[src/rtl/reg_hex_scanner.sv]
// Purpose: snapshots the core's register view on FRAME_START and streams it out as ASCII hex text, one register per row.
// Latency: first character is valid the cycle after the FRAME_START edge; one character per cycle after that; DONE one cycle after the last transfer.
// Backpressure: CH_VALID/CH_READY handshake. CH_CODE/CH_ROW/CH_COL are registered and hold while CH_READY=0.
//
// Ports:
//   CLK, RST (async active-low)
//   REGS        flattened register view, R1 = [31:0] ... R<NREGS> = top word
//   FRAME_START one-cycle scan request, honoured only when idle
//   CH_VALID/CH_READY/CH_CODE/CH_ROW/CH_COL  character stream to the text writer
//   BUSY        high while a scan is in progress, including the final DONE cycle
//   DONE        one-cycle pulse after the last transfer
// Build option: define REG_SCAN_LABEL_EN to prefix each row with "NN:" (register
// number, two decimal digits, colon); hex digits then occupy cols 3..10.

module reg_hex_scanner #(
    parameter int NREGS = 32,
    parameter bit UPPER = 1'b1
) (
    input  logic                 CLK,
    input  logic                 RST,
    input  logic [32*NREGS-1:0]  REGS,
    input  logic                 FRAME_START,
    output logic                 CH_VALID,
    input  logic                 CH_READY,
    output logic [7:0]           CH_CODE,
    output logic [4:0]           CH_ROW,
    output logic [3:0]           CH_COL,
    output logic                 BUSY,
    output logic                 DONE
);

`ifdef REG_SCAN_LABEL_EN
    localparam int HEX0 = 3;
`else
    localparam int HEX0 = 0;
`endif

    localparam logic [3:0] LAST_COL = 4'(HEX0 + 7);
    localparam logic [4:0] LAST_ROW = 5'(NREGS - 1);

    localparam logic [1:0] S_IDLE = 2'd0;
    localparam logic [1:0] S_EMIT = 2'd1;
    localparam logic [1:0] S_FIN  = 2'd2;

    logic [1:0]          state;
    logic [32*NREGS-1:0] snap;
    logic [4:0]          row_q;
    logic [3:0]          col_q;
    logic [7:0]          code_q;

    logic [4:0]          row_nxt;
    logic [3:0]          col_nxt;
    logic                last_xfer;
    logic [31:0]         word_nxt;

    function automatic logic [7:0] hex_char(input logic [3:0] nib);
        // 0x37 + 10 = 'A', 0x57 + 10 = 'a'
        if (nib < 4'd10)
            return 8'h30 + {4'h0, nib};
        else
            return (UPPER ? 8'h37 : 8'h57) + {4'h0, nib};
    endfunction

    function automatic logic [7:0] char_at(input logic [31:0] word,
                                           input logic [4:0]  row,
                                           input logic [3:0]  col);
`ifdef REG_SCAN_LABEL_EN
        logic [5:0]  num;
`endif
        logic [3:0]  k;
        logic [31:0] sh;
`ifdef REG_SCAN_LABEL_EN
        // Rows are labelled with the 1-based register number.
        num = {1'b0, row} + 6'd1;
        if (col == 4'd0) return 8'h30 + {2'b00, num / 6'd10};
        if (col == 4'd1) return 8'h30 + {2'b00, num % 6'd10};
        if (col == 4'd2) return 8'h3A;
`endif
        // Hex digit k is nibble [31-4k -: 4]: most significant nibble first.
        k  = col - 4'(HEX0);
        sh = word >> (5'd28 - {k[2:0], 2'b00});
        return hex_char(sh[3:0]);
    endfunction

    always_comb begin
        col_nxt   = col_q + 4'd1;
        row_nxt   = row_q;
        if (col_q == LAST_COL) begin
            col_nxt = 4'd0;
            row_nxt = row_q + 5'd1;
        end
        last_xfer = (col_q == LAST_COL) && (row_q == LAST_ROW);
        // Out of range only on the last transfer, where the result is unused.
        word_nxt  = snap[{row_nxt, 5'b00000} +: 32];
    end

    always_ff @(posedge CLK or negedge RST) begin
        if (!RST) begin
            state  <= S_IDLE;
            snap   <= '0;
            row_q  <= '0;
            col_q  <= '0;
            code_q <= '0;
        end else begin
            case (state)
                S_IDLE: begin
                    if (FRAME_START) begin
                        state  <= S_EMIT;
                        snap   <= REGS;
                        row_q  <= '0;
                        col_q  <= '0;
                        // Snapshot is loading on this same edge, so the first
                        // character comes straight from REGS to avoid a bubble.
                        code_q <= char_at(REGS[31:0], 5'd0, 4'd0);
                    end
                end
                S_EMIT: begin
                    if (CH_READY) begin
                        if (last_xfer) begin
                            state  <= S_FIN;
                            row_q  <= '0;
                            col_q  <= '0;
                            code_q <= '0;
                        end else begin
                            row_q  <= row_nxt;
                            col_q  <= col_nxt;
                            code_q <= char_at(word_nxt, row_nxt, col_nxt);
                        end
                    end
                end
                S_FIN:   state <= S_IDLE;
                default: state <= S_IDLE;
            endcase
        end
    end

    // Row/col/code are zeroed whenever EMIT is left, so they read 0 outside it.
    assign CH_VALID = (state == S_EMIT);
    assign BUSY     = (state == S_EMIT) || (state == S_FIN);
    assign DONE     = (state == S_FIN);
    assign CH_CODE  = code_q;
    assign CH_ROW   = row_q;
    assign CH_COL   = col_q;

endmodule

[config.mk]
export PLATFORM = asap7
export DESIGN_NAME = reg_hex_scanner
export DESIGN_NICKNAME = d
export VERILOG_FILES = /design/src/rtl/reg_hex_scanner.sv
export SDC_FILE = /design/constraint.sdc
export NUM_CORES = 2
export LEC_CHECK = 0
export BUFFER_PORTS_ARGS = -buffer_cell BUFx2_ASAP7_75t_R
export CORE_ASPECT_RATIO = 1.2
export CORE_MARGIN = 2
export CORE_UTILIZATION = 63
export CORNER = TC
export DETAILED_ROUTE_END_ITERATION = 16
export PLACE_DENSITY_LB_ADDON = 0.25
export SETUP_SLACK_MARGIN = 15.0
export SLEW_MARGIN = 25
export SYNTH_ARGS = -nofsm -noshare
export SYNTH_HDL_FRONTEND = slang
export SYNTH_SLANG_ARGS = --single-unit
[constraint.sdc]
# times in ps, capacitances in fF
create_clock -name CLK -period 1590 [get_ports CLK]
set_input_delay 0 -clock CLK [delete_from_list [all_inputs] [get_ports CLK]]
set_output_delay 0 -clock CLK [all_outputs]
set_load 5 [all_outputs]
# --- Word level (Yosys, flattened, before mapping) ---
# Cells that the tools add are included.
classes:
  n_addsub: 7
  reduce_logical: 7
  muxes: 20
  eq_ne: 7
  n_shift: 2
  order_cmp: 2
ops:
  columns: ["cell", "n"]
  rows:
  - ["variable part select 1024 x 11 -> 32 bit", 1]
  - [">> shifter 32 x 5 -> 4 bit", 1]
  - ["adder 6 x 4 -> 7 bit (first input constant)", 4]
  - ["2-to-1 mux 7 bit", 3]
  - ["2-to-1 mux 5 bit", 4]
  - ["2-to-1 mux 4 bit", 4]
  - ["2-to-1 mux 8 bit", 2]
  - ["case mux 8 bit (2 select lines)", 1]
  - ["case mux 5 bit (2 select lines)", 1]
  - ["less-than comparator 4 bit (second input constant)", 2]
  - ["case mux 4 bit (2 select lines)", 1]
  - ["2-to-1 mux 2 bit", 3]
  - ["AND reduction 3 bit", 2]
  - ["adder 5 x 1 -> 5 bit (second input constant)", 1]
  - ["== test 5 bit (second input constant)", 1]
  - ["subtractor 5 bit (first input constant)", 1]
  - ["adder 4 x 1 -> 4 bit (second input constant)", 1]
  - ["== test 4 x 3 -> 1 bit (second input constant)", 1]
  - ["inequality test 2 x 1 -> 1 bit (second input constant)", 2]
  - ["case mux 2 bit (2 select lines)", 1]
  - ["== test 2 x 1 -> 1 bit (second input constant)", 1]
  - ["== test 2 bit (second input constant)", 1]
  - ["logical NOT 2 bit", 1]
  - ["inequality test 2 bit (second input constant)", 1]
  - ["4 further kinds", 4]
word_totals:
  regBits: 1043
  inputBits: 1028
  elab_cells: 50

# --- Longest topological paths before layout ---
logic_depth:
  depth_word: 9
  mapped_depth: 16

# --- Worst setup path after synthesis ---
# No wires, ideal clock.
synth_timing:
  path_type: "register -> register"
  start: "reg row_q[2] (netlist: CH_ROW[2])"
  end: "reg code_q[0] (netlist: CH_CODE[0])"
  setup_slack_ps: 1056.4
  stages_incl_launch_ff: 14
  n_path_buf: 2
  setup_time_ps: 19.7
  synth_period_minus_slack_ps: 533.6
  arrival_time_ps: 513.9
  t_required_ps: 1570.3
  path_cell_list: "DFFASRHQNx1 > INVx1 > AND5x1 > XNOR2x2 > BUFx3 > NAND2x1 > BUFx2 > AOI21x1 > OR4x1 > AO31x2 > AO211x2 > AOI22x1 > OR5x1 > AND3x2"
synth_between:
  elab_chain_cells: 9
  elab_cells_between_ends: 13
  classes_between: "3 x add/sub; 1 x order compare; 1 x eq/ne; 2 x shift; 5 x mux; 1 x reduce/logical"
synth_rtl:
  columns: ["element", "line", "rtl"]
  rows:
  - ["start, declared", "47", "logic [4:0] row_q;"]
  - ["start signal, assigned", "125", "row_q <= row_nxt;"]
  - ["adder 5 x 1 -> 5 bit", "90", "row_nxt = row_q + 5'd1;"]
  - ["2-to-1 mux 5 bit", "88", "if (col_q == LAST_COL) begin"]
  - ["variable part select 1024 x 11 -> 32 bit", "94", "word_nxt = snap[{row_nxt, 5'b00000} +: 32];"]
  - [">> shifter 32 x 5 -> 4 bit", "81", "sh = word >> (5'd28 - {k[2:0], 2'b00});"]
  - ["adder 6 x 4 -> 7 bit (tied with other cells)", "61", "return (UPPER ? 8'h37 : 8'h57) + {4'h0, nib};"]
  - ["2-to-1 mux 7 bit", "58", "if (nib < 4'd10)"]
  - ["2-to-1 mux 7 bit *", "119", "if (last_xfer) begin"]
  - ["2-to-1 mux 8 bit *", "118", "if (CH_READY) begin"]
  - ["case mux 8 bit (2 select lines) *", "105", "case (state)"]
  - ["end signal, assigned", "114", "code_q <= char_at(REGS[31:0], 5'd0, 4'd0);"]
  - ["end signal, assigned", "127", "code_q <= char_at(word_nxt, row_nxt, col_nxt);"]
  - ["end, declared", "49", "logic [7:0] code_q;"]
# Every way passes the cells marked *; elsewhere a longest branch is shown, timed or not. The select of a mux whose other input is x is not followed.
# A chain may end at the register's enable or synchronous reset.

# --- Worst setup path in the final report ---
layout_timing:
  start: "reg row_q[0] (netlist: CH_ROW[0])"
  end: "reg code_q[1] (netlist: CH_CODE[1])"
# The elaborated chain is that of the path after synthesis.

==> reports/results.tsv <==
stage	metric	value	unit
outcome	status	complete, but fails checks	
outcome	failed_checks	negative hold slack, max-slew violations	
power_and_ir_drop	p_seq_share	34.5	%
place	dpl.hpwl	25100	microns
yosys	synth.avg_cell_area	0.140	sq um
place	pre_cts_slack	704	ps
yosys	synth_ff_type	DFFASRHQNx1	
yosys	netlist_instances	6452	
timing	drv_slew	41	
clock_network	cts_buffer_depth	3	
setup_path	regToRegSetupSlack	631	ps
yosys	yosys.area_share.simple	24.4	%
clock_network	numClockSinks	1041	
routing	wl_m3	21300	microns
cells_and_area	fillers	3373	
yosys	synth-seq-area-share	43.7	%
routing	drt-wirelength-per-cell	4.07	microns
power_and_ir_drop	powerDensity	4000	nW/um^2
yosys	synth_area_leaders	DFFASRHQNx1 (44%), AO21x1 (13%), NOR2x1 (9.3%)	
timing	worstMarginPinSlew	338	ps
timing	setup_tns	0	ps
routing	drtPass1Iterations	9	
power_and_ir_drop	pwr-share-comb	54.5	%
place	portBuffers	1046	
timing	relSlewSlack	-5.74	%
clock_network	clk_latency	126	ps
timing	finClkSkew	16.2	ps
floorplan	start_util	63.4	%
power_and_ir_drop	swShare	42.4	%
yosys	synth.cell_area	904	sq um
power_and_ir_drop	power_switching	2.21	mW
clock_network	clk_pin_slew	35	ps
setup_path	crit_fanout	68	
routing	drc	0	
routing	drt_iter0_drc	5991	
setup_path	r2r_cells	14	
clock_network	cts_made_buffers	53	
setup_path	crit_path_end_kind	register	
yosys	synth_xor_area_share	0.142	%
floorplan	ios	1048	
clock_network	root_buffer	BUFx8	
timing	grt_setup_unrepaired	no	
timing	period_minus_slack	959	ps
setup_path	crit_start	CH_ROW[0]	
routing	num_vias	114000	
yosys	yosys.area_share.adder	0	%
timing	setup_viol	0	
floorplan	die-area	1750	sq um
yosys	synth_comb_area_leader	compound AO/OA/AOI/OAI gates	
floorplan	fp.dieH	45.5	microns
cells_and_area	final_common_cell	BUFx2	
floorplan	die_x	38.6	microns
timing	worst_hold_slack	-54.7	ps
timing	fin_crit_sh	60.3	%
grt	grt_pass1_vias	77200	
grt	grt_pass1_wl	52600	microns
cells_and_area	layout.nets	12800	
routing	ant_nets	0	
grt	grt_start_max_net_pins	190	
timing	fmax	1040	MHz
power_and_ir_drop	power.internal	3.00	mW
clock_network	htree_levels	2	
setup_path	crit_required	1694	ps
setup_path	endpoint	CH_CODE[1]	
floorplan	row_count	153	
job	cap_viol_max_count	0	
routing	wl_m4	11600	microns
setup_path	reg2reg_to	CH_CODE[1]	
timing	fin_ws	631	ps
floorplan	core_area	1430	sq um
grt	gr-total-overflow	0	
setup_path	worstSetupStartpointType	register	
power_and_ir_drop	worst_ir_drop_vdd	0.00217	V
yosys	yosysTopAreaCell	DFFASRHQNx1	
yosys	yosys_warnings	1	
cells_and_area	area_growth	44.2	%
routing	via_per_inst	9.36	
setup_path	critPathKind	register to register	
yosys	synth_cell_types	49	
yosys	synth_seq_cells	1041	
setup_path	arrival	1063	ps
cells_and_area	drive_above_1_share	49.7	%
hold_path	holdCritPathClass	primary input to register	
routing	routed_wl	49500	microns
routing	wl_m2	8540	microns
power_and_ir_drop	leakage	1010	nW
cells_and_area	multi_input_area	454	sq um
setup_path	worstReg2RegStart	CH_ROW[0]	
timing	hold_violations	848	
grt	grt_use_total	25.0	%
yosys	synth_compound_area_share	25.7	%
place	gp_congestion	0.682	
yosys	async_reset_ff_share	100	%
cells_and_area	seq_area	395	sq um
yosys	synth_top_cell_area_share	43.7	%
power_and_ir_drop	clock_power_share	11.0	%
cells_and_area	final_cell_mix	BUFx2 (4766), AO21x1 (1294), DFFASRHQNx1 (1041), TIEHIx1 (1041), NOR2x1 (960)	
clock_network	cts_tree	done	
cells_and_area	antennaDiodeCount	0	
-- flip-flops by register name, summed over array words and instances (netlist names) --
| name | cells |
|---|---|
| CH_ROW | 5 |
| CH_COL | 4 |
| CH_CODE | 6 |
| snap | 1024 |
| state | 2 |
-- cells in the mapped netlist (all sizes together) (44+ instances only) --
| master | count |
|---|---|
| AND2 | 211 |
| AND3 | 266 |
| AND4 | 175 |
| AO21 | 1295 |
| AO221 | 46 |
| BUF | 688 |
| DFFASRHQN | 1041 |
| INV | 99 |
| NAND2 | 58 |
| NOR2 | 961 |
| OA21 | 153 |
| OA211 | 109 |
| OA22 | 45 |
| OA33 | 209 |
| OAI21 | 71 |
| OAI22 | 53 |
| OR2 | 45 |
| OR3 | 633 |
| OR4 | 44 |
-- layout make-up --
type | instances | area share, %
sequential | 1041 | 30.3
clock buffer | 68 | 1.43
clock inverter | 30 | 0.265
tap | 383 | 0.857
inverter | 99 | 0.343
timing repair buffer | 4886 | 28.5
multi-input combinational | 4622 | 34.8
tie | 1042 | 3.50
-- metal layers --
| layer | vias up | part of all wire [%] | GRT usage, % |
|---|---|---|---|
| M4 | 6135 | 23 | 17.2 |
| M7 | - | 0.94 | 0.699 |
| M5 | 726 | 14 | 14.2 |
| M1 | 33000 | - | - |
| M6 | 133 | 1.4 | 0.289 |
| M2 | 52000 | 17 | 45.5 |
| M3 | 21900 | 43 | 47.3 |
-- stage by stage --
step                      instances  hold slack, ps  power (mW)  instance area [sq um]  util [%]
after floorplan                7492           -21.2        3.29                    949         -
after CTS                     10100            -101        4.51                   1140      80.1
after detailed placement       8321            15.0        3.69                    996      69.9
after global routing          12200           -52.0        5.18                   1300      91.4
final                         12200           -54.7        5.21                   1300      91.4
after global placement         8314            17.8        3.66                    995      69.8
-- power by group through the flow --
stage	Sequential (mW)	Clock [mW]	Combinational [mW]
6_report	1.80	0.576	2.84
5_1_grt	1.78	0.572	2.82
4_1_cts	1.72	0.540	2.25
3_5_place_dp	1.73	0	1.96
3_3_place_gp	1.73	0	1.93
2_1_floorplan	1.62	0	1.67
-- critical path, cell delays in order (launching register included) --
cell and delay, ps:
DFFASRHQNx1 57, BUFx3 61, INVx4 90, BUFx3 84, AO31x2 95, BUFx3 120, AND2x2 76, OA222x2 45
AO221x1 36, OA211x2 30, OR3x1 22, OA31x2 30, AO32x1 55, OA211x2 43, AO211x2 24
-- worst min-delay path by stage --
stage          startpoint    endpoint  slack [ps]  depth (start not counted)
5_1_grt         REGS[732]   snap[732]         -52                          5
4_1_cts         REGS[364]   snap[364]        -101                          2
6_report        REGS[800]   snap[800]         -55                          5
3_5_place_dp          RST   snap[272]          15                          1
3_3_place_gp          RST   snap[305]          18                          1
2_1_floorplan         RST  CH_CODE[0]         -21                          0
-- cells by family after synthesis --
| kind of cell | after synthesis |
|---|---|
| buf+inv | 787 |
| compound gates | 2162 |
| other cells | 2 |
| xor+xnor | 8 |
| flops | 1041 |
| simple gates | 2452 |
-- timing repair --
action / in CTS / in global routing
setup buffers: 0 / 0
hold buffers: 1687 / 2029
hold endpoints to repair: 1277 / 1040
(Power assumes the default switching activity.)
